Note: the PDK is modified. The flow below ran on IHP SG13G2 with a modified .lib file, in which the cells' delays, pin capacitances and power were randomly rescaled. The results are therefore not those of the original IHP SG13G2. The other PDK files (.lef, .gds, wire RC) are unchanged.

==> src/rtl/ula_74181_sync_if.sv <==
// Operand/select/result bundle for the registered 74181-style ALU slice.
// The master drives operands and function select; the slave returns results.
interface ula_74181_sync_if;
    logic [3:0] a;
    logic [3:0] b;
    logic [3:0] s;
    logic       m;
    logic       c_in;
    logic [3:0] f;
    logic       a_eq_b;
    logic       c_out;

    modport master (
        output a, b, s, m, c_in,
        input  f, a_eq_b, c_out
    );

    modport slave (
        input  a, b, s, m, c_in,
        output f, a_eq_b, c_out
    );
endinterface

==> src/rtl/ula_74181_sync.sv <==
// Registered 4-bit ALU slice with the 74181 logic/arithmetic function set.
// One-cycle latency; carry chains to the next slice through c_in/c_out.
module ula_74181_sync (
    input  logic             clk,
    input  logic             rst_n,
    ula_74181_sync_if.slave  bus
);
    logic [3:0] f_d, f_q;
    logic       c_out_d, c_out_q;
    logic       a_eq_b_d, a_eq_b_q;

    logic [3:0] x, y, lf;
    logic [4:0] sum;

    // Arithmetic mode builds two addend terms from the select bits.
    always_comb begin
        x   = bus.a
            | (bus.b & {4{bus.s[0]}})
            | (~bus.b & {4{bus.s[1]}});
        y   = (bus.a & bus.b & {4{bus.s[3]}})
            | (bus.a & ~bus.b & {4{bus.s[2]}});
        sum = {1'b0, x} + {1'b0, y} + {4'b0, bus.c_in};
    end

    always_comb begin
        lf = 4'h0;
        case (bus.s)
            4'd0:  lf = ~bus.a;
            4'd1:  lf = ~(bus.a | bus.b);
            4'd2:  lf = ~bus.a & bus.b;
            4'd3:  lf = 4'h0;
            4'd4:  lf = ~(bus.a & bus.b);
            4'd5:  lf = ~bus.b;
            4'd6:  lf = bus.a ^ bus.b;
            4'd7:  lf = bus.a & ~bus.b;
            4'd8:  lf = ~bus.a | bus.b;
            4'd9:  lf = ~(bus.a ^ bus.b);
            4'd10: lf = bus.b;
            4'd11: lf = bus.a & bus.b;
            4'd12: lf = 4'hF;
            4'd13: lf = bus.a | ~bus.b;
            4'd14: lf = bus.a | bus.b;
            4'd15: lf = bus.a;
            default: lf = 4'h0;
        endcase
    end

    always_comb begin
        f_d     = sum[3:0];
        c_out_d = sum[4];
        if (bus.m) begin
            f_d     = lf;
            c_out_d = 1'b0;
        end
        a_eq_b_d = (f_d == 4'hF);
    end

    always_ff @(posedge clk) begin
        if (!rst_n) begin
            f_q      <= 4'h0;
            c_out_q  <= 1'b0;
            a_eq_b_q <= 1'b0;
        end else begin
            f_q      <= f_d;
            c_out_q  <= c_out_d;
            a_eq_b_q <= a_eq_b_d;
        end
    end

    assign bus.f      = f_q;
    assign bus.c_out  = c_out_q;
    assign bus.a_eq_b = a_eq_b_q;
endmodule

==> src/flat_wrapper.sv <==
// flat-port wrapper written by rule: the top's interface ports become plain ports
module ula_74181_sync_flat 
  (clk, rst_n, bus_a, bus_b, bus_s, bus_m, bus_c_in, bus_f, bus_a_eq_b, bus_c_out);
  ula_74181_sync_if bus_i ();
  input  logic clk;
  input  logic rst_n;
  input wire logic [$bits(bus_i.a)-1:0] bus_a;
  input wire logic [$bits(bus_i.b)-1:0] bus_b;
  input wire logic [$bits(bus_i.s)-1:0] bus_s;
  input wire logic [$bits(bus_i.m)-1:0] bus_m;
  input wire logic [$bits(bus_i.c_in)-1:0] bus_c_in;
  output wire logic [$bits(bus_i.f)-1:0] bus_f;
  output wire logic [$bits(bus_i.a_eq_b)-1:0] bus_a_eq_b;
  output wire logic [$bits(bus_i.c_out)-1:0] bus_c_out;
  assign bus_i.a = bus_a;
  assign bus_i.b = bus_b;
  assign bus_i.s = bus_s;
  assign bus_i.m = bus_m;
  assign bus_i.c_in = bus_c_in;
  assign bus_f = bus_i.f;
  assign bus_a_eq_b = bus_i.a_eq_b;
  assign bus_c_out = bus_i.c_out;
  ula_74181_sync u_core (.clk(clk), .rst_n(rst_n), .bus(bus_i));
endmodule
==> config.mk <==
export PLATFORM = ihp-sg13g2
export DESIGN_NAME = ula_74181_sync_flat
export DESIGN_NICKNAME = d
export VERILOG_FILES = /design/src/rtl/ula_74181_sync_if.sv /design/src/rtl/ula_74181_sync.sv /design/src/flat_wrapper.sv
export SDC_FILE = /design/constraint.sdc
export NUM_CORES = 1
export LEC_CHECK = 0
export ABC_CLOCK_PERIOD_IN_PS = 3450
export BUFFER_PORTS_ARGS = -buffer_cell sg13g2_buf_2
export CELL_PAD_IN_SITES_DETAIL_PLACEMENT = 0
export CELL_PAD_IN_SITES_GLOBAL_PLACEMENT = 1
export CORE_AREA = 25 25 88 91
export CTS_BUF_LIST = sg13g2_buf_8
export CTS_CLUSTER_DIAMETER = 60
export DETAILED_ROUTE_END_ITERATION = 16
export DIE_AREA = 0 0 113 116
export LIB_FILES = /design/modified/sg13g2_stdcell_typ_1p20V_25C.lib
export PLACE_DENSITY = 0.66
export SLEW_MARGIN = 20
export SYNTH_ARGS = -nofsm -noshare
export SYNTH_HDL_FRONTEND = slang
export SYNTH_SLANG_ARGS = --single-unit
==> constraint.sdc <==
create_clock -name clk -period 3.45 [get_ports clk]
set_clock_uncertainty 0.2 [all_clocks]
set_input_delay 1.035 -clock clk [delete_from_list [all_inputs] [get_ports clk]]
set_output_delay 1.035 -clock clk [all_outputs]
set_load 0.01 [all_outputs]
==> ihp-sg13g2_excerpts/config.mk <==
# From ihp-sg13g2/config.mk (excerpt)
# The design's config.mk overrides what is set with ?=.
export DONT_USE_CELLS += \
sg13g2_lgcp_1 \
sg13g2_sighold \
sg13g2_slgcp_1 \
sg13g2_dfrbp_2
export IO_PLACER_V ?= Metal2
export IO_PLACER_H ?= Metal3
export MIN_ROUTING_LAYER    ?= Metal2
export MAX_ROUTING_LAYER    ?= Metal5
==> ihp-sg13g2_excerpts/tech.lef <==
# From ihp-sg13g2/lef/sg13g2_tech.lef (excerpt)
LAYER Metal2
  TYPE ROUTING ;
  DIRECTION VERTICAL ;
  PITCH 0.48 ;
  WIDTH 0.20 ;
END Metal2
LAYER Metal3
  TYPE ROUTING ;
  DIRECTION HORIZONTAL ;
  PITCH 0.42 ;
  WIDTH 0.20 ;
END Metal3
LAYER Metal4
  TYPE ROUTING ;
  DIRECTION VERTICAL ;
  PITCH 0.48 ;
  WIDTH 0.20 ;
END Metal4
LAYER Metal5
  TYPE ROUTING ;
  DIRECTION HORIZONTAL ;
  PITCH 0.42 ;
  WIDTH 0.20 ;
END Metal5
# From ihp-sg13g2/lef/sg13g2_stdcell.lef (excerpt)
SITE CoreSite
  CLASS CORE ;
  SIZE 0.48 BY 3.78 ;
END CoreSite
==> ihp-sg13g2_excerpts/setRC.tcl <==
# From ihp-sg13g2/setRC.tcl (excerpt)
# kohm/um and pF/um, for estimates until the routed wires are extracted.
set_layer_rc -layer Metal2 -resistance 2.53519E-03 -capacitance 1.69121E-04
set_layer_rc -layer Metal3 -resistance 1.54329E-03 -capacitance 1.82832E-04
set_layer_rc -layer Metal4 -resistance 6.31424E-04 -capacitance 1.66454E-04
set_layer_rc -layer Metal5 -resistance 6.84051E-04 -capacitance 8.57431E-05
set_wire_rc -signal -resistance 2.07259E-03 -capacitance 1.73072E-04
set_wire_rc -clock -resistance 2.48603E-03 -capacitance 1.44812E-04
==> ihp-sg13g2_excerpts/modified/cells.lib <==
/* Modified .lib (not the original IHP SG13G2 values) */
/* Excerpt of the modified library that the flow read. Cells: for some kinds of gate, the type with
   the most instances after synthesis of the first run. It also covers part of the worst setup path
   after layout of the first run. Delay tables are given for some arcs of that path, cut to the rows
   and columns near its slews and loads. Where several tables fit an arc's edges, the slowest sets
   its delay; tables that set no delay on this path are left out. Further tables are examples, with
   their first few index points only. Other cells, attributes and tables are omitted. */
/* /design/modified/sg13g2_stdcell_typ_1p20V_25C.lib (modified) */
library (sg13g2_stdcell_typ_1p20V_25C) {
  delay_model : table_lookup;
  capacitive_load_unit (1,pf);
  leakage_power_unit : "1pW";
  time_unit : "1ns";
  voltage_unit : "1V";
  input_threshold_pct_fall : 50;
  input_threshold_pct_rise : 50;
  nom_voltage : 1.2;
  output_threshold_pct_fall : 50;
  output_threshold_pct_rise : 50;
  slew_lower_threshold_pct_fall : 20;
  slew_lower_threshold_pct_rise : 20;
  slew_upper_threshold_pct_fall : 80;
  slew_upper_threshold_pct_rise : 80;
  power_lut_template (POWER_7x7ds1) {
    variable_1 : input_transition_time;
    variable_2 : total_output_net_capacitance;
  }
  lu_table_template (TIMING_DELAY_7x7ds1) {
    variable_1 : input_net_transition;
    variable_2 : total_output_net_capacitance;
  }
  power_lut_template (passive_POWER_7x1ds1) {
    variable_1 : input_transition_time;
  }
  cell (sg13g2_a221oi_1) {
    area : 14.5152;
    cell_leakage_power : 344.126;
    pin (Y) {
      direction : "output";
      function : "!((A1*A2)+(B1*B2)+C1)";
      max_capacitance : 0.3;
      timing () {
        related_pin : "A2";
        timing_sense : negative_unate;
        timing_type : combinational;
        when : "(A1 * B1 * !B2 * !C1)";
        cell_rise (TIMING_DELAY_7x7ds1) {
          index_1 ("0.0966, 0.174");
          index_2 ("0.001, 0.0234");
          values ( \
            "0.163777, 0.384783", \
            "0.186395, 0.410544" \
          );
        }
      }
      internal_power () {
        related_pin : "C1";
        rise_power (POWER_7x7ds1) {
          index_1 ("0.0186, 0.0966, 0.174");
          index_2 ("0.001, 0.0234");
          values ( \
            "0.00375613, 0.00407106", \
            "0.00361172, 0.00383019", \
            "0.00374738, 0.00383518" \
          );
        }
      }
    }
    pin (A1) {
      direction : "input";
      capacitance : 0.00350053;
    }
    pin (A2) {
      direction : "input";
      capacitance : 0.00354291;
    }
    pin (B1) {
      direction : "input";
      capacitance : 0.00345095;
    }
    pin (B2) {
      direction : "input";
      capacitance : 0.0035643;
    }
    pin (C1) {
      direction : "input";
      capacitance : 0.00336996;
    }
  }
  cell (sg13g2_and2_1) {
    area : 9.072;
    cell_leakage_power : 316.503;
    pin (X) {
      direction : "output";
      function : "(A*B)";
      max_capacitance : 0.3;
      timing () {
        related_pin : "A";
        timing_sense : positive_unate;
        timing_type : combinational;
        cell_rise (TIMING_DELAY_7x7ds1) {
          index_1 ("0.0186, 0.0966, 0.174");
          index_2 ("0.001, 0.0234");
          values ( \
            "0.0888387, 0.18101", \
            "0.131973, 0.225448", \
            "0.160279, 0.254861" \
          );
        }
      }
    }
    pin (A) {
      direction : "input";
      capacitance : 0.00282224;
    }
    pin (B) {
      direction : "input";
      capacitance : 0.00281509;
    }
  }
  cell (sg13g2_buf_2) {
    area : 9.072;
    pin (X) {
      direction : "output";
      function : "A";
      max_capacitance : 0.6;
      timing () {
        related_pin : "A";
        timing_sense : positive_unate;
        timing_type : combinational;
        cell_rise (TIMING_DELAY_7x7ds1) {
          index_1 ("0.0186, 0.0966");
          index_2 ("0.001, 0.0468");
          values ( \
            "0.044294, 0.0996996", \
            "0.0738716, 0.130131" \
          );
        }
      }
    }
    pin (A) {
      direction : "input";
      capacitance : 0.00240972;
    }
  }
  cell (sg13g2_dfrbpq_1) {
    area : 48.9888;
    cell_leakage_power : 1332.45;
    pin (Q) {
      direction : "output";
      function : "IQ";
      max_capacitance : 0.3;
      timing () {
        related_pin : "CLK";
        timing_sense : non_unate;
        timing_type : rising_edge;
        cell_rise (TIMING_DELAY_7x7ds1) {
          index_1 ("0.0186, 0.0966");
          index_2 ("0.001, 0.0234, 0.039");
          values ( \
            "0.192264, 0.272514, 0.325793", \
            "0.238476, 0.319433, 0.372855" \
          );
        }
      }
    }
    pin (CLK) {
      direction : "input";
      capacitance : 0.00224344;
      internal_power () {
        rise_power (passive_POWER_7x1ds1) {
          index_1 ("0.0186, 0.0966, 0.174");
          values ( \
            "0.00872697, 0.0084218, 0.00844265" \
          );
        }
      }
    }
    pin (D) {
      direction : "input";
      capacitance : 0.00114989;
    }
    pin (RESET_B) {
      direction : "input";
      capacitance : 0.00412019;
    }
    ff (IQ,IQN) {
      clear : "RESET_B'";
      clocked_on : "CLK";
      next_state : "D";
    }
  }
  cell (sg13g2_inv_1) {
    area : 5.4432;
    cell_leakage_power : 80.6441;
    pin (Y) {
      direction : "output";
      function : "!(A)";
      max_capacitance : 0.3;
      timing () {
        related_pin : "A";
        timing_sense : negative_unate;
        timing_type : combinational;
        cell_rise (TIMING_DELAY_7x7ds1) {
          index_1 ("0.0186, 0.0966");
          index_2 ("0.001, 0.0234");
          values ( \
            "0.0269398, 0.111215", \
            "0.0521818, 0.166866" \
          );
        }
      }
    }
    pin (A) {
      direction : "input";
      capacitance : 0.00289612;
    }
  }
  cell (sg13g2_mux2_1) {
    area : 18.144;
    cell_leakage_power : 615.847;
    pin (X) {
      direction : "output";
      function : "(!S*A0)+(S*A1)";
      max_capacitance : 0.3;
      timing () {
        related_pin : "S";
        timing_sense : negative_unate;
        timing_type : combinational;
        when : "(A0 * !A1)";
        cell_fall (TIMING_DELAY_7x7ds1) {
          index_1 ("0.0186, 0.0966");
          index_2 ("0.001, 0.0234");
          values ( \
            "0.126132, 0.186262", \
            "0.156513, 0.216577" \
          );
        }
      }
      internal_power () {
        related_pin : "S";
        rise_power (POWER_7x7ds1) {
          index_1 ("0.0186, 0.0966, 0.174");
          index_2 ("0.001, 0.0234");
          values ( \
            "0.00744295, 0.00775504", \
            "0.00736805, 0.00766432", \
            "0.00734247, 0.00758068" \
          );
        }
      }
    }
    pin (A0) {
      direction : "input";
      capacitance : 0.00244688;
    }
    pin (A1) {
      direction : "input";
      capacitance : 0.00253846;
    }
    pin (S) {
      direction : "input";
      capacitance : 0.00444427;
    }
  }
  cell (sg13g2_nand2_1) {
    area : 7.2576;
    cell_leakage_power : 107.244;
    pin (Y) {
      direction : "output";
      function : "!(A*B)";
      max_capacitance : 0.3;
      timing () {
        related_pin : "A";
        timing_sense : negative_unate;
        timing_type : combinational;
        cell_rise (TIMING_DELAY_7x7ds1) {
          index_1 ("0.0186, 0.0966");
          index_2 ("0.001, 0.0234, 0.039");
          values ( \
            "0.0245354, 0.0938091, 0.140504", \
            "0.047202, 0.139874, 0.188234" \
          );
        }
      }
    }
    pin (A) {
      direction : "input";
      capacitance : 0.00251076;
    }
    pin (B) {
      direction : "input";
      capacitance : 0.00259096;
    }
  }
  cell (sg13g2_nor2_1) {
    area : 7.2576;
    cell_leakage_power : 221.406;
    pin (Y) {
      direction : "output";
      function : "!(A+B)";
      max_capacitance : 0.3;
      timing () {
        related_pin : "A";
        timing_sense : negative_unate;
        timing_type : combinational;
        cell_rise (TIMING_DELAY_7x7ds1) {
          index_1 ("0.0186, 0.0966, 0.174");
          index_2 ("0.001, 0.0234, 0.039");
          values ( \
            "0.0310414, 0.127959, 0.194395", \
            "0.0485518, 0.15099, 0.21765", \
            "0.0580663, 0.171085, 0.238595" \
          );
        }
      }
    }
    pin (A) {
      direction : "input";
      capacitance : 0.00325353;
    }
    pin (B) {
      direction : "input";
      capacitance : 0.00312339;
    }
  }
  cell (sg13g2_o21ai_1) {
    area : 9.072;
    cell_leakage_power : 250.747;
    pin (Y) {
      direction : "output";
      function : "!((A1+A2)*B1)";
      max_capacitance : 0.3;
      timing () {
        related_pin : "A2";
        timing_sense : negative_unate;
        timing_type : combinational;
        cell_rise (TIMING_DELAY_7x7ds1) {
          index_1 ("0.0186, 0.0966, 0.174");
          index_2 ("0.001, 0.0234");
          values ( \
            "0.0450325, 0.1666", \
            "0.067681, 0.194034", \
            "0.0835773, 0.220832" \
          );
        }
      }
    }
    pin (A1) {
      direction : "input";
      capacitance : 0.00273096;
    }
    pin (A2) {
      direction : "input";
      capacitance : 0.00270589;
    }
    pin (B1) {
      direction : "input";
      capacitance : 0.0025998;
    }
  }
  cell (sg13g2_or4_1) {
    area : 14.5152;
    cell_leakage_power : 333.853;
    pin (X) {
      direction : "output";
      function : "(A+B+C+D)";
      max_capacitance : 0.3;
      timing () {
        related_pin : "A";
        timing_sense : positive_unate;
        timing_type : combinational;
        cell_rise (TIMING_DELAY_7x7ds1) {
          index_1 ("0.0186, 0.0966, 0.174");
          index_2 ("0.001, 0.0234, 0.039");
          values ( \
            "0.059444, 0.120728, 0.159611", \
            "0.0973544, 0.158504, 0.1974", \
            "0.123551, 0.185787, 0.224542" \
          );
        }
      }
    }
    pin (A) {
      direction : "input";
      capacitance : 0.00230319;
    }
    pin (B) {
      direction : "input";
      capacitance : 0.00222246;
    }
    pin (C) {
      direction : "input";
      capacitance : 0.00219331;
    }
    pin (D) {
      direction : "input";
      capacitance : 0.00212024;
    }
  }
  cell (sg13g2_tiehi) {
    area : 7.2576;
    cell_leakage_power : 147.488;
    pin (L_HI) {
      direction : "output";
      function : "1";
    }
  }
  cell (sg13g2_xnor2_1) {
    area : 14.5152;
    cell_leakage_power : 257.092;
    pin (Y) {
      direction : "output";
      function : "!(A^B)";
      max_capacitance : 0.3;
      timing () {
        related_pin : "A";
        timing_sense : non_unate;
        timing_type : combinational;
        cell_rise (TIMING_DELAY_7x7ds1) {
          index_1 ("0.0186, 0.0966, 0.174");
          index_2 ("0.001, 0.0234");
          values ( \
            "0.0745227, 0.255389", \
            "0.112255, 0.299459", \
            "0.135695, 0.337523" \
          );
        }
      }
    }
    pin (A) {
      direction : "input";
      capacitance : 0.00500339;
    }
    pin (B) {
      direction : "input";
      capacitance : 0.0045286;
    }
  }
}
Results with the modified .lib:
== Word level (Yosys, flattened, before mapping) ==
Index checks and enable logic that the tools add are counted.
Operators by class
  reduce and logical (&&, ||, !) cells: 2
  add/subtract/negate cells: 2
  mux-type cells: 2
  eq/ne operators: 16
  bitwise logic cells: 20
Operator list (number)
  $pmux 4 s16: 1
  $eq 4x4->1 const B: 9
  $and 4x4->4: 7
  $or 4x4->4: 6
  $not 4->4: 5
  $eq 4x3->1 const B: 4
  $eq 4x2->1 const B: 2
  $add 4x4->5: 1
  $add 5x1->5: 1
  $eq 4x1->1 const B: 1
  $logic_not 4->1: 1
  $mux 4: 1
  $xor 4x4->4: 1
  $reduce_or 2->1: 1
  $not 1->1: 1
Storage, ports and cells
  bits of input ports: 16
  logic and storage cells: 45
  flip-flop bits (word level): 6
  output and inout port bits: 6

== Logic depth before layout (Yosys ltp) ==
Gate-level depths: netlist of the first run.
  depth after elaboration: 8
  mapped depth: 5
  depth with buffers taken out: 5

== Worst setup path after synthesis of the first run ==
Ideal clock, no wire load.
  path type: input to register
  start point: input bus_b[0]
  end point: register u_core.a_eq_b_q, in the netlist u_core.bus.a_eq_b
  stages on the path: 5
  required time: 3.078 ns
  path slack: 1.386 ns
  arrival time: 1.692 ns
  path buffers: 0
  setup time: 0.172 ns
  cells stage by stage: mux2_1 -> o21ai_1 -> and2_1 -> a221oi_1 -> a221oi_1
Between the ends
  word-level cells in the longest chain between the ends: 8
  elaborated cells between the ends (all ways): 23
  those cells by class: add/sub (2); eq/ne (1); mux (2); bitwise (18)
RTL lines
  from (decl): RTL line flat_wrapper.sv:8  | input wire logic [$bits(bus_i.b)-1:0] bus_b;
  $not 4->4
  $and 4x4->4: RTL line ula_74181_sync.sv:21, ula_74181_sync.sv:35
  $and 4x4->4: RTL line ula_74181_sync.sv:21  | | (bus.a & ~bus.b & {4{bus.s[2]}});
  $or 4x4->4: RTL line ula_74181_sync.sv:21
  $add 4x4->5: RTL line ula_74181_sync.sv:22  | sum = {1'b0, x} + {1'b0, y} + {4'b0, bus.c_in};
  $add 5x1->5: RTL line ula_74181_sync.sv:22
  $mux 4 (*): RTL line ula_74181_sync.sv:51  | if (bus.m) begin
  $eq 4x4->1 (*): RTL line ula_74181_sync.sv:55  | a_eq_b_d = (f_d == 4'hF);
  to (signal assigned): RTL line ula_74181_sync.sv:66  | a_eq_b_q <= a_eq_b_d;
  to (decl): RTL line ula_74181_sync.sv:10  | logic a_eq_b_d, a_eq_b_q;
Every way passes the cells marked *; elsewhere a longest branch is shown, timed or not.
A chain may end at the register's enable or synchronous reset.

== Final worst setup path of the first run ==
Same ends and word-level chain as after synthesis.

== Use of the excerpt's cells after synthesis of the first run ==
Instances and area
  mux2_1: number 7, area of all instances 127.0 um2
  nor2_1: number 7, area of all instances 50.8 um2
  dfrbpq_1: number 6, area of all instances 293.9 um2
  and2_1: number 6, area of all instances 54.4 um2
  a221oi_1: number 4, area of all instances 58.1 um2
  nand2_1: number 4, area of all instances 29.0 um2
  inv_1: number 4, area of all instances 21.8 um2
  o21ai_1: number 3, area of all instances 27.2 um2
  xnor2_1: number 2, area of all instances 29.0 um2
  or4_1: number 1, area of all instances 14.5 um2
  tiehi: number 1, area of all instances 7.3 um2
  types not in the excerpt (10): number 19, area of all instances 321.1 um2
  total: number 64, area of all instances 1034.1 um2

== Worst setup path after layout of the first run, arc by arc ==
Extracted parasitics: loads include the wires, and delays are computed at the effective capacitance, not at the whole load.
Start of the path
  path type: input to register
  arrival at the input port: 1.0350 ns
Arc by arc
  buf_2: arc A -> X, edges rise -> rise, wire delay to the input 0.0000 ns, input slew 0.0001 ns, load capacitance 0.0211 pF, cell delay 0.0614 ns, output arrival 1.0964 ns
  mux2_1: arc S -> X, edges rise -> fall, wire delay to the input 0.0002 ns, input slew 0.0411 ns, load capacitance 0.0089 pF, cell delay 0.1560 ns, output arrival 1.2525 ns
  o21ai_1: arc A2 -> Y, edges fall -> rise, wire delay to the input 0.0001 ns, input slew 0.0457 ns, load capacitance 0.0182 pF, cell delay 0.1473 ns, output arrival 1.4000 ns
  and2_1: arc A -> X, edges rise -> rise, wire delay to the input 0.0002 ns, input slew 0.1598 ns, load capacitance 0.0043 pF, cell delay 0.1689 ns, output arrival 1.5691 ns
  a221oi_1: arc B2 -> Y, edges rise -> fall, wire delay to the input 0.0000 ns, input slew 0.0474 ns, load capacitance 0.0104 pF, cell delay 0.1118 ns, output arrival 1.6810 ns
  a221oi_1: arc A2 -> Y, edges fall -> rise, wire delay to the input 0.0001 ns, input slew 0.1145 ns, load capacitance 0.0014 pF, cell delay 0.1733 ns, output arrival 1.8544 ns
End of the path
  arrival time: 1.8544 ns
  required time: 3.1688 ns
  path slack: 1.3144 ns

Results with the modified .lib:
==> metrics.txt, run 1 <==
# TYPE chip_impl_metric gauge
chip_impl_info{name="status",value="complete, no violations"} 1
chip_impl_metric{name="yosys.area.top_type_share",unit="%"} 28.42
chip_impl_metric{name="gp_congestion",unit=""} 0.5157
chip_impl_metric{name="cts_num_sinks",unit=""} 6
chip_impl_info{name="ys_top_cells_by_count",value="sg13g2_mux2_1, sg13g2_nor2_1, sg13g2_and2_1, sg13g2_dfrbpq_1"} 1
chip_impl_info{name="postSynth.topFlopCell",value="sg13g2_dfrbpq_1"} 1
chip_impl_metric{name="mappedNetlistArea",unit="sq mm"} 0.001034
chip_impl_metric{name="synth.lib_cells_used.distinct",unit=""} 21
chip_impl_metric{name="die_width",unit="um"} 113
chip_impl_metric{name="pre_cts_slack",unit="ps"} 1217
chip_impl_metric{name="height_of_the_die",unit="um"} 116
chip_impl_metric{name="power_density",unit="mW/mm^2"} 169.1
chip_impl_metric{name="cts_setup_buffers",unit=""} 0
chip_impl_metric{name="detail_route.wirelength",unit="um"} 2214
chip_impl_metric{name="num_tap_cells",unit=""} 0
chip_impl_metric{name="finalInstanceArea",unit="sq mm"} 0.001332
chip_impl_metric{name="setup-tns-final",unit="ps"} 0
chip_impl_metric{name="detailroute.via_count",unit=""} 505
chip_impl_metric{name="ctsLongestPathBuffers",unit=""} 2
chip_impl_metric{name="initial_core_util",unit="%"} 25.79
chip_impl_metric{name="design.final.nets",unit=""} 111
chip_impl_metric{name="floorplan.core_area",unit="sq mm"} 0.004010
chip_impl_metric{name="drt_drc_violations_left",unit=""} 0
chip_impl_metric{name="hpwl",unit="um"} 1899
chip_impl_metric{name="cts_htree_levels",unit=""} 1
chip_impl_metric{name="detailedRoute.firstIterationViolations",unit=""} 21
chip_impl_metric{name="p_leak",unit="uW"} 0.4288
chip_impl_metric{name="final.hold.worst_slack",unit="ps"} 926.4
chip_impl_metric{name="fanout_violations",unit=""} 0
chip_impl_metric{name="syn_area_per_cell",unit="sq um"} 16.16
chip_impl_metric{name="setup_slack_after_layout",unit="ps"} 1314
chip_impl_metric{name="yosys_register_bits",unit=""} 6
chip_impl_info{name="ctsRootBufferMaster",value="sg13g2_buf_8"} 1
chip_impl_info{name="grt_setup_unrepaired",value="false"} 1
chip_impl_metric{name="normalized_max_slew_margin",unit="%"} 91.52
chip_impl_info{name="setup.worst_path.start_class",value="input pin"} 1
chip_impl_metric{name="post_route_cells_drive_above_1_share",unit="%"} 26.88
chip_impl_metric{name="global_route.overflow_total",unit=""} 0
chip_impl_metric{name="clk_pin_slew_worst_paths",unit="ps"} 10
chip_impl_metric{name="die_area",unit="sq mm"} 0.01311
chip_impl_metric{name="global_route_wire_length_before_repair",unit="um"} 3484
chip_impl_metric{name="num_rows",unit=""} 17
chip_impl_metric{name="hold_buffers",unit=""} 0
chip_impl_metric{name="syn_to_final_growth",unit="%"} 28.77
chip_impl_metric{name="final_antenna_net_count",unit=""} 0
chip_impl_info{name="tritoncts",value="built"} 1
chip_impl_metric{name="grt_antenna_before_repair",unit=""} 0
chip_impl_metric{name="tritoncts.num_buffers",unit=""} 3
chip_impl_metric{name="place_area",unit="sq mm"} 0.001261
chip_impl_info{name="synthTopCellsByArea",value="sg13g2_dfrbpq_1, sg13g2_mux4_1, sg13g2_mux2_1"} 1
chip_impl_metric{name="synth-seq-area-share",unit="%"} 28.42
chip_impl_metric{name="worstMarginPinSlew",unit="ps"} 212.5
chip_impl_info{name="setup.worst_path.class",value="in -> reg"} 1
chip_impl_metric{name="final-hold-violation-count",unit=""} 0
chip_impl_metric{name="netlist_instances",unit=""} 64
chip_impl_metric{name="drv_cap",unit=""} 0
chip_impl_metric{name="insertedDiodeCount",unit=""} 0
chip_impl_metric{name="ir_drop",unit="uV"} 264.9
chip_impl_metric{name="number_of_slew_limit_violations_in_the_final_report",unit=""} 0
chip_impl_metric{name="final_min_period_over_clock_period",unit="%"} 61.90
chip_impl_info{name="worstHoldPathType",value="in -> reg"} 1
chip_impl_metric{name="whs_path_depth",unit=""} 3
chip_impl_metric{name="placement.io_buffers",unit=""} 21
chip_impl_metric{name="grt_pass1_vias",unit=""} 572
chip_impl_metric{name="worst-path-max-fanout",unit=""} 4
chip_impl_metric{name="post-route-min-period",unit="ps"} 2136
chip_impl_metric{name="drt_first_pass_iters",unit=""} 3
chip_impl_metric{name="num_io_pins",unit=""} 22
chip_impl_metric{name="setup_viol",unit=""} 0
chip_impl_metric{name="track_usage",unit="%"} 2.411
chip_impl_metric{name="wl_per_cell",unit="um"} 23.81
chip_impl_metric{name="post_cts_resize_count",unit=""} 0
chip_impl_metric{name="ys_warn_count",unit=""} 1
chip_impl_metric{name="grt_start_max_net_pins",unit=""} 9
chip_impl_metric{name="fmaxAchievable",unit="GHz"} 0.4682
chip_impl_metric{name="detail_route.vias_per_cell",unit=""} 5.430
chip_impl_metric{name="worst_path_arrival",unit="ps"} 1850
chip_impl_metric{name="cp_data_required_time",unit="ps"} 3170
chip_impl_info{name="endpoint_class_of_the_critical_path",value="flop"} 1
chip_impl_info{name="synth.largest_area_cell",value="sg13g2_dfrbpq_1"} 1
-- logic make-up after synthesis --
| logic type | synth area share, % |
|---|---|
| DFF | 28.42 |
| and+or+nand+nor | 19.48 |
| AOI/OAI and AO/OA | 17.54 |
| buffers and inverters | 2.105 |
| xor gates and xnor gates | 2.807 |
| other | 0.7018 |
| muxes | 28.95 |
-- layout make-up --
type / count / area (sq um)
timing repair buffer: 21 / 190.5
sequential: 6 / 293.9
clock buffer: 3 / 70.76
multi-input combinational: 53 / 711.2
tie: 6 / 43.55
inverter: 4 / 21.77
fill: 280 / 2678
-- cells in the final DEF (no fill, tap or decap), drive strengths merged --
master	count
or2	1
inv	4
a22oi	2
xnor2	2
o21ai	3
and3	1
tiehi	6
mux4	4
mux2	8
dfrbpq	6
nand2b	1
nor2	7
buf	24
a221oi	4
or4	1
a21o	3
a21oi	4
nand2	4
and2	6
nand3b	1
nor3	1
-- flip-flops by register name, indices dropped and copies added (netlist names) --
signal and count:
u_core.bus.a_eq_b 1, u_core.bus.f 4, u_core.bus.c_out 1
-- where the power goes --
part	internal, uW	switching (uW)	total, uW
clock network	75.7	17.2	93.2
registers	80.6	0.648	81.3
logic	26.2	24.5	50.7
-- per-stage QoR --
stage	total power [uW]	util [%]	instances
finish	225.3	33.21	93
global route	234.9	33.21	93
CTS	226.6	33.21	93
detailed placement	132.7	31.45	90
global placement	133.1	31.45	90
floorplan	111.5	-	69
-- worst paths after layout --
| kind | from | slack, ps | end |
|---|---|---|---|
| setup / recovery | bus_b[0] | 1310 | u_core.bus.a_eq_b |
| hold / removal | rst_n | 930 | u_core.bus.c_out |
-- worst max-delay path, stage by stage --
cell and delay [ps]:
sg13g2_buf_2 60, sg13g2_mux2_1 160, sg13g2_o21ai_1 150, sg13g2_and2_1 170
sg13g2_a221oi_1 110, sg13g2_a221oi_1 170
-- routing by layer --
layer	up-vias	routed length, um	GRT usage [%]
Metal1	303	-	-
Metal2	202	1021	5.063
Metal3	0	1193	4.591
Metal4	0	0	0
Metal5	-	0	0
(Power assumes the default switching activity.)
==> run 2: changes to the inputs <==
--- a/config.mk
+++ b/config.mk
@@ -5,7 +5,7 @@
 export SDC_FILE = /design/constraint.sdc
 export NUM_CORES = 1
 export LEC_CHECK = 0
-export ABC_CLOCK_PERIOD_IN_PS = 3450
+export ABC_CLOCK_PERIOD_IN_PS = 2110
 export BUFFER_PORTS_ARGS = -buffer_cell sg13g2_buf_2
 export CELL_PAD_IN_SITES_DETAIL_PLACEMENT = 0
 export CELL_PAD_IN_SITES_GLOBAL_PLACEMENT = 1
==> constraint.sdc (replaced) <==
create_clock -name clk -period 2.11 [get_ports clk]
set_clock_uncertainty 0.2 [all_clocks]
set_input_delay 0.633 -clock clk [delete_from_list [all_inputs] [get_ports clk]]
set_output_delay 0.633 -clock clk [all_outputs]
set_load 0.01 [all_outputs]
Results with the modified .lib:
==> metrics.txt, run 2 (synthesis gave the netlist of run 1 again) <==
# TYPE chip_impl_metric gauge
chip_impl_info{name="grt_setup_unrepaired",value="false"} 1
chip_impl_metric{name="place_area",unit="sq mm"} 0.001261
chip_impl_metric{name="grt_pass1_vias",unit=""} 583
chip_impl_metric{name="grt_antenna_before_repair",unit=""} 0
chip_impl_metric{name="track_usage",unit="%"} 2.294
chip_impl_metric{name="final_antenna_net_count",unit=""} 0
chip_impl_info{name="worst_path_max_delay_cell",value="sg13g2_and2_1"} 1
chip_impl_info{name="crit_path_cell_trace",value="buf_2 -> mux2_1 -> o21ai_1 -> and2_1 -> a221oi_1 -> a221oi_1"} 1
chip_impl_metric{name="hpwl",unit="um"} 1854
chip_impl_metric{name="detail_route.vias_per_cell",unit=""} 5.613
chip_impl_metric{name="post_cts_resize_count",unit=""} 0
chip_impl_metric{name="setup_viol",unit=""} 0
chip_impl_metric{name="setup_slack_after_layout",unit="ps"} 383.1
chip_impl_metric{name="num_io_pins",unit=""} 22
chip_impl_metric{name="drv_cap",unit=""} 0
chip_impl_metric{name="ir_drop",unit="uV"} 481.8
chip_impl_metric{name="final_core_util",unit="%"} 33.21
chip_impl_metric{name="power_density",unit="mW/mm^2"} 275.7
chip_impl_metric{name="global_route.overflow_total",unit=""} 0
chip_impl_metric{name="clk_pin_slew_worst_paths",unit="ps"} 10
chip_impl_metric{name="detailedRoute.firstIterationViolations",unit=""} 29
chip_impl_metric{name="grt_start_max_net_pins",unit=""} 9
chip_impl_info{name="ctsRootBufferMaster",value="sg13g2_buf_8"} 1
chip_impl_metric{name="syn_to_final_growth",unit="%"} 28.77
chip_impl_metric{name="p_leak",unit="uW"} 0.4309
chip_impl_metric{name="pre_cts_slack",unit="ps"} 284.0
chip_impl_info{name="setup.worst_path.start_class",value="input pin"} 1
chip_impl_metric{name="gp_congestion",unit=""} 0.5156
chip_impl_metric{name="critical_path.max_stage_delay",unit="ps"} 170
chip_impl_metric{name="cts_num_sinks",unit=""} 6
chip_impl_metric{name="largest_register_ffs",unit=""} 4
chip_impl_metric{name="final-hold-violation-count",unit=""} 0
chip_impl_info{name="crit_top_cell",value="sg13g2_a221oi_1"} 1
chip_impl_metric{name="drt_drc_violations_left",unit=""} 0
chip_impl_metric{name="insertedDiodeCount",unit=""} 0
chip_impl_metric{name="worstMarginPinSlew",unit="ps"} 215.4
chip_impl_metric{name="whs_path_depth",unit=""} 3
chip_impl_info{name="endpoint_class_of_the_critical_path",value="flop"} 1
chip_impl_metric{name="detail_route.wirelength",unit="um"} 2155
chip_impl_metric{name="die_area",unit="sq mm"} 0.01311
chip_impl_info{name="tritoncts",value="built"} 1
chip_impl_metric{name="post-route-min-period",unit="ps"} 1727
chip_impl_info{name="setup.worst_path.class",value="in -> reg"} 1
chip_impl_metric{name="final_min_period_over_clock_period",unit="%"} 81.84
chip_impl_info{name="layout.cells.most_common_list",value="sg13g2_buf_2, sg13g2_mux2_1, sg13g2_nor2_1"} 1
chip_impl_metric{name="finalInstanceArea",unit="sq mm"} 0.001332
chip_impl_metric{name="normalized_max_slew_margin",unit="%"} 91.41
chip_impl_metric{name="setup-tns-final",unit="ps"} 0
chip_impl_metric{name="placement.io_buffers",unit=""} 21
chip_impl_info{name="mostFrequentLayoutCell",value="sg13g2_buf_2"} 1
chip_impl_metric{name="cts_setup_buffers",unit=""} 0
chip_impl_metric{name="fmaxAchievable",unit="GHz"} 0.5791
chip_impl_info{name="worstHoldPathType",value="in -> reg"} 1
chip_impl_metric{name="global_route_wire_length_before_repair",unit="um"} 3348
chip_impl_metric{name="initial_core_util",unit="%"} 25.79
chip_impl_metric{name="num_rows",unit=""} 17
chip_impl_metric{name="drt_first_pass_iters",unit=""} 4
chip_impl_metric{name="worst-path-max-fanout",unit=""} 4
chip_impl_metric{name="cts_htree_levels",unit=""} 1
chip_impl_metric{name="tritoncts.num_buffers",unit=""} 3
chip_impl_metric{name="number_of_slew_limit_violations_in_the_final_report",unit=""} 0
chip_impl_metric{name="height_of_the_die",unit="um"} 116
chip_impl_metric{name="fanout_violations",unit=""} 0
chip_impl_metric{name="cp_data_required_time",unit="ps"} 1830
chip_impl_metric{name="floorplan.core_area",unit="sq mm"} 0.004010
chip_impl_metric{name="worst_path_arrival",unit="ps"} 1450
chip_impl_metric{name="ctsLongestPathBuffers",unit=""} 2
chip_impl_metric{name="detailroute.via_count",unit=""} 522
chip_impl_info{name="status",value="complete, no violations"} 1
chip_impl_metric{name="design.final.nets",unit=""} 111
chip_impl_metric{name="wl_per_cell",unit="um"} 23.17
chip_impl_metric{name="die_width",unit="um"} 113
chip_impl_metric{name="hold_buffers",unit=""} 0
chip_impl_metric{name="post_route_cells_drive_above_1_share",unit="%"} 26.88
chip_impl_metric{name="num_tap_cells",unit=""} 0
-- run 2: cell counts in the layout (fill, tap and decap cells not counted) --
Identical to the previous run, type by type.
-- run 2: cell type report --
cell class | instances | area, sq um
tie | 6 | 43.55
multi-input combinational | 53 | 711.2
timing repair buffer | 21 | 190.5
inverter | 4 | 21.77
sequential | 6 | 293.9
fill | 274 | 2678
clock buffer | 3 | 70.76
-- run 2: routing by layer --
metal,track usage (%),vias to the layer above,wire length (um)
Metal3,4.563,2,1177
Metal4,0,0,3
Metal5,0,-,0
Metal2,4.571,217,974
Metal1,-,303,-
-- run 2: worst paths after layout --
check	slack (ps)	to	from
max	380	u_core.bus.a_eq_b	bus_b[0]
min	530	u_core.bus.c_out	rst_n
-- run 2: worst max-delay path, delay by kind of cell --
kind | cells | cell delay [ps]
simple gates | 1 | 170
compound gates | 3 | 420
buf+inv | 1 | 60
mux | 1 | 150
-- run 2: through the flow --
step / cells / hold WS (ps) / power (uW)
after global routing: 93 / 550.0 / 381.1
after detailed placement: 90 / 624.7 / 216.3
after floorplan: 69 / 533.9 / 182.2
after global placement: 90 / 621.6 / 217.6
after CTS: 93 / 530.6 / 369.0
final: 93 / 525.7 / 367.1
-- run 2: where the power goes --
part / switching (uW) / total, uW / internal, uW
combinational: 40.0 / 82.8 / 42.8
sequential: 1.12 / 133 / 132
clock: 27.2 / 151 / 124
==> run 3: changes to the inputs <==
--- a/config.mk
+++ b/config.mk
@@ -5,7 +5,8 @@
 export SDC_FILE = /design/constraint.sdc
 export NUM_CORES = 1
 export LEC_CHECK = 0
-export ABC_CLOCK_PERIOD_IN_PS = 2110
+export ABC_AREA = 1
+export ABC_CLOCK_PERIOD_IN_PS = 1540
 export BUFFER_PORTS_ARGS = -buffer_cell sg13g2_buf_2
 export CELL_PAD_IN_SITES_DETAIL_PLACEMENT = 0
 export CELL_PAD_IN_SITES_GLOBAL_PLACEMENT = 1
==> constraint.sdc (replaced) <==
create_clock -name clk -period 1.54 [get_ports clk]
set_clock_uncertainty 0.2 [all_clocks]
set_input_delay 0.462 -clock clk [delete_from_list [all_inputs] [get_ports clk]]
set_output_delay 0.462 -clock clk [all_outputs]
set_load 0.01 [all_outputs]
Results with the modified .lib:
==> metrics.txt, run 3 <==
# TYPE chip_impl_metric gauge
chip_impl_info{name="synthTopCellsByArea",value="sg13g2_dfrbpq_1, sg13g2_nor2_1, sg13g2_nor2b_1"} 1
chip_impl_metric{name="num_rows",unit=""} 17
chip_impl_metric{name="number_of_slew_limit_violations_in_the_final_report",unit=""} 0
chip_impl_metric{name="clk_pin_slew_worst_paths",unit="ps"} 10
chip_impl_metric{name="cts_htree_levels",unit=""} 1
chip_impl_metric{name="die_area",unit="sq mm"} 0.01311
chip_impl_metric{name="placement.io_buffers",unit=""} 21
chip_impl_metric{name="total_power",unit="uW"} 485.2
chip_impl_metric{name="syn_to_final_growth",unit="%"} 32.35
chip_impl_metric{name="die_width",unit="um"} 113
chip_impl_info{name="mostFrequentLayoutCell",value="sg13g2_buf_2"} 1
chip_impl_metric{name="worst-path-max-fanout",unit=""} 3
chip_impl_metric{name="num_tap_cells",unit=""} 0
chip_impl_metric{name="global_route.overflow_total",unit=""} 0
chip_impl_metric{name="final_antenna_net_count",unit=""} 0
chip_impl_metric{name="hpwl",unit="um"} 1833
chip_impl_metric{name="wl_per_cell",unit="um"} 19.91
chip_impl_metric{name="power.share.switching",unit="%"} 18.66
chip_impl_metric{name="yosys.area.top_type_share",unit="%"} 31.95
chip_impl_metric{name="post_route_cells_drive_above_1_share",unit="%"} 41.18
chip_impl_metric{name="floorplan.core_area",unit="sq mm"} 0.004010
chip_impl_metric{name="grt_start_max_net_pins",unit=""} 7
chip_impl_metric{name="seq_pwr_share",unit="%"} 37.1
chip_impl_metric{name="drt_first_pass_iters",unit=""} 4
chip_impl_metric{name="combPwrFrac",unit="%"} 20.1
chip_impl_metric{name="power_density",unit="mW/mm^2"} 398.5
chip_impl_metric{name="whs_path_depth",unit=""} 3
chip_impl_info{name="status",value="complete, no violations"} 1
chip_impl_metric{name="ir_drop",unit="uV"} 389.6
chip_impl_info{name="ys_top_cells_by_count",value="sg13g2_nor2_1, sg13g2_nor2b_1, sg13g2_o21ai_1"} 1
chip_impl_info{name="setup.worst_path.start_class",value="input pin"} 1
chip_impl_info{name="endpoint_class_of_the_critical_path",value="flop"} 1
chip_impl_metric{name="post-route-min-period",unit="ps"} 1324
chip_impl_metric{name="yosys_register_bits",unit=""} 6
chip_impl_metric{name="fmaxAchievable",unit="GHz"} 0.7556
chip_impl_info{name="ctsRootBufferMaster",value="sg13g2_buf_8"} 1
chip_impl_info{name="start_point_of_the_worst_hold_path",value="rst_n"} 1
chip_impl_metric{name="final_min_period_over_clock_period",unit="%"} 85.94
chip_impl_metric{name="setup_viol",unit=""} 0
chip_impl_metric{name="track_usage",unit="%"} 2.176
chip_impl_info{name="timing.hold.worst_endpoint",value="u_core.bus.c_out"} 1
chip_impl_metric{name="grt_pass1_vias",unit=""} 542
chip_impl_info{name="postSynth.topFlopCell",value="sg13g2_dfrbpq_1"} 1
chip_impl_metric{name="setup-tns-final",unit="ps"} 0
chip_impl_metric{name="switching_power",unit="uW"} 90.51
chip_impl_metric{name="initial_core_util",unit="%"} 22.94
chip_impl_metric{name="ys_warn_count",unit=""} 1
chip_impl_metric{name="final-hold-violation-count",unit=""} 0
chip_impl_metric{name="fanout_violations",unit=""} 0
chip_impl_metric{name="detail_route.wirelength",unit="um"} 2031
chip_impl_metric{name="p_leak",unit="uW"} 0.4439
chip_impl_metric{name="grt_antenna_before_repair",unit=""} 0
chip_impl_metric{name="post_cts_resize_count",unit=""} 0
chip_impl_metric{name="hold_buffers",unit=""} 0
chip_impl_metric{name="cts_setup_buffers",unit=""} 0
chip_impl_metric{name="final.hold.worst_slack",unit="ps"} 341.6
chip_impl_metric{name="cts_num_sinks",unit=""} 6
chip_impl_metric{name="synth-seq-area-share",unit="%"} 31.95
chip_impl_info{name="tritoncts",value="built"} 1
chip_impl_info{name="setup.worst_path.class",value="in -> reg"} 1
chip_impl_metric{name="tritoncts.num_buffers",unit=""} 3
chip_impl_metric{name="synth.lib_cells_used.distinct",unit=""} 19
chip_impl_metric{name="drv_cap",unit=""} 0
chip_impl_metric{name="num_io_pins",unit=""} 22
chip_impl_metric{name="gp_congestion",unit=""} 0.5009
chip_impl_info{name="synth.largest_area_cell",value="sg13g2_dfrbpq_1"} 1
chip_impl_metric{name="global_route_wire_length_before_repair",unit="um"} 3146
chip_impl_metric{name="detailedRoute.firstIterationViolations",unit=""} 18
chip_impl_metric{name="mappedNetlistArea",unit="sq um"} 919.9
chip_impl_metric{name="cp_data_required_time",unit="ps"} 1290
chip_impl_metric{name="design.final.nets",unit=""} 120
chip_impl_metric{name="ctsLongestPathBuffers",unit=""} 2
chip_impl_info{name="worstHoldPathType",value="in -> reg"} 1
chip_impl_metric{name="syn_area_per_cell",unit="sq um"} 12.60
chip_impl_metric{name="normalized_max_slew_margin",unit="%"} 95.78
chip_impl_info{name="grt_setup_unrepaired",value="false"} 1
chip_impl_metric{name="netlist_instances",unit=""} 73
chip_impl_metric{name="worst_path_arrival",unit="ps"} 1070
chip_impl_metric{name="largest_register_ffs",unit=""} 4
chip_impl_metric{name="cellInternalPower",unit="uW"} 394.2
chip_impl_metric{name="worstMarginPinSlew",unit="ps"} 105.8
chip_impl_info{name="layout.cells.most_common_list",value="sg13g2_buf_2, sg13g2_nor2_1, sg13g2_nor2b_1"} 1
chip_impl_metric{name="clkPwrFrac",unit="%"} 42.8
chip_impl_metric{name="detail_route.vias_per_cell",unit=""} 4.833
chip_impl_metric{name="insertedDiodeCount",unit=""} 0
chip_impl_metric{name="drt_drc_violations_left",unit=""} 0
chip_impl_info{name="yosysMostFrequentCell",value="sg13g2_nor2_1"} 1
chip_impl_metric{name="height_of_the_die",unit="um"} 116
chip_impl_metric{name="detailroute.via_count",unit=""} 493
## run 3: cell families (layout without fill, tap and decap cells)
family          after synthesis  after routing  share of synthesized area (%)
other cells                   1              6                         0.7890
buf+inv                       8             32                          5.917
flops                         6              6                          31.95
compound gates               10             10                          10.45
simple gates                 48             48                          50.89
## run 3: critical path, cell delays in order
cell and delay, ps:
sg13g2_buf_2 60, sg13g2_inv_4 40, sg13g2_nand2_2 30, sg13g2_nor2b_2 90, sg13g2_nor2b_2 40, sg13g2_nor2b_2 40, sg13g2_nor2b_2 30, sg13g2_nor2_2 50
sg13g2_nor2_2 30, sg13g2_nor3_1 60, sg13g2_nor2b_1 30, sg13g2_nor2_1 70, sg13g2_nor2_1 30
## run 3: through the flow
stage	area (sq um)	setup slack (ps)	std cells	util [%]
2_1_floorplan	956.2	265.5	78	-
3_3_place_gp	1147	130.1	99	28.60
3_5_place_dp	1147	109.4	99	28.60
4_1_cts	1217	204.5	102	30.36
5_1_grt	1217	109.3	102	30.36
6_report	1217	216.5	102	30.36
## run 3: layer usage
layer / up-vias / global-route usage [%] / wire [um]
Metal1: 291 / - / -
Metal2: 200 / 5.626 / 1161
Metal3: 2 / 3.303 / 865
Metal4: 0 / 0 / 4
Metal5: - / 0 / 0
## run 3: worst max-delay path by stage
stage | startpoint | to | slack (ps)
2_1_floorplan | bus_s[0] | u_core.bus.a_eq_b | 270
3_3_place_gp | bus_b[0] | u_core.bus.a_eq_b | 130
3_5_place_dp | bus_b[0] | u_core.bus.a_eq_b | 110
4_1_cts | bus_b[0] | u_core.bus.a_eq_b | 200
5_1_grt | bus_b[0] | u_core.bus.f[3] | 110
6_report | bus_b[0] | u_core.bus.a_eq_b | 220
## run 3: layout make-up
cell class,count,area (sq um)
inverter,8,54.43
fill,289,2792
timing repair buffer,21,190.5
clock buffer,3,70.76
multi-input combinational,58,564.3
tie,6,43.55
sequential,6,293.9
## run 3: power by group through the flow
| stage | clock network [uW] | logic (uW) | registers [uW] |
|---|---|---|---|
| detailed placement | 0 | 98.8 | 181 |
| global route | 219 | 111 | 181 |
| CTS | 210 | 99.0 | 180 |
| finish | 208 | 97.4 | 180 |
| floorplan | 0 | 54.2 | 184 |
| global placement | 0 | 96.7 | 181 |
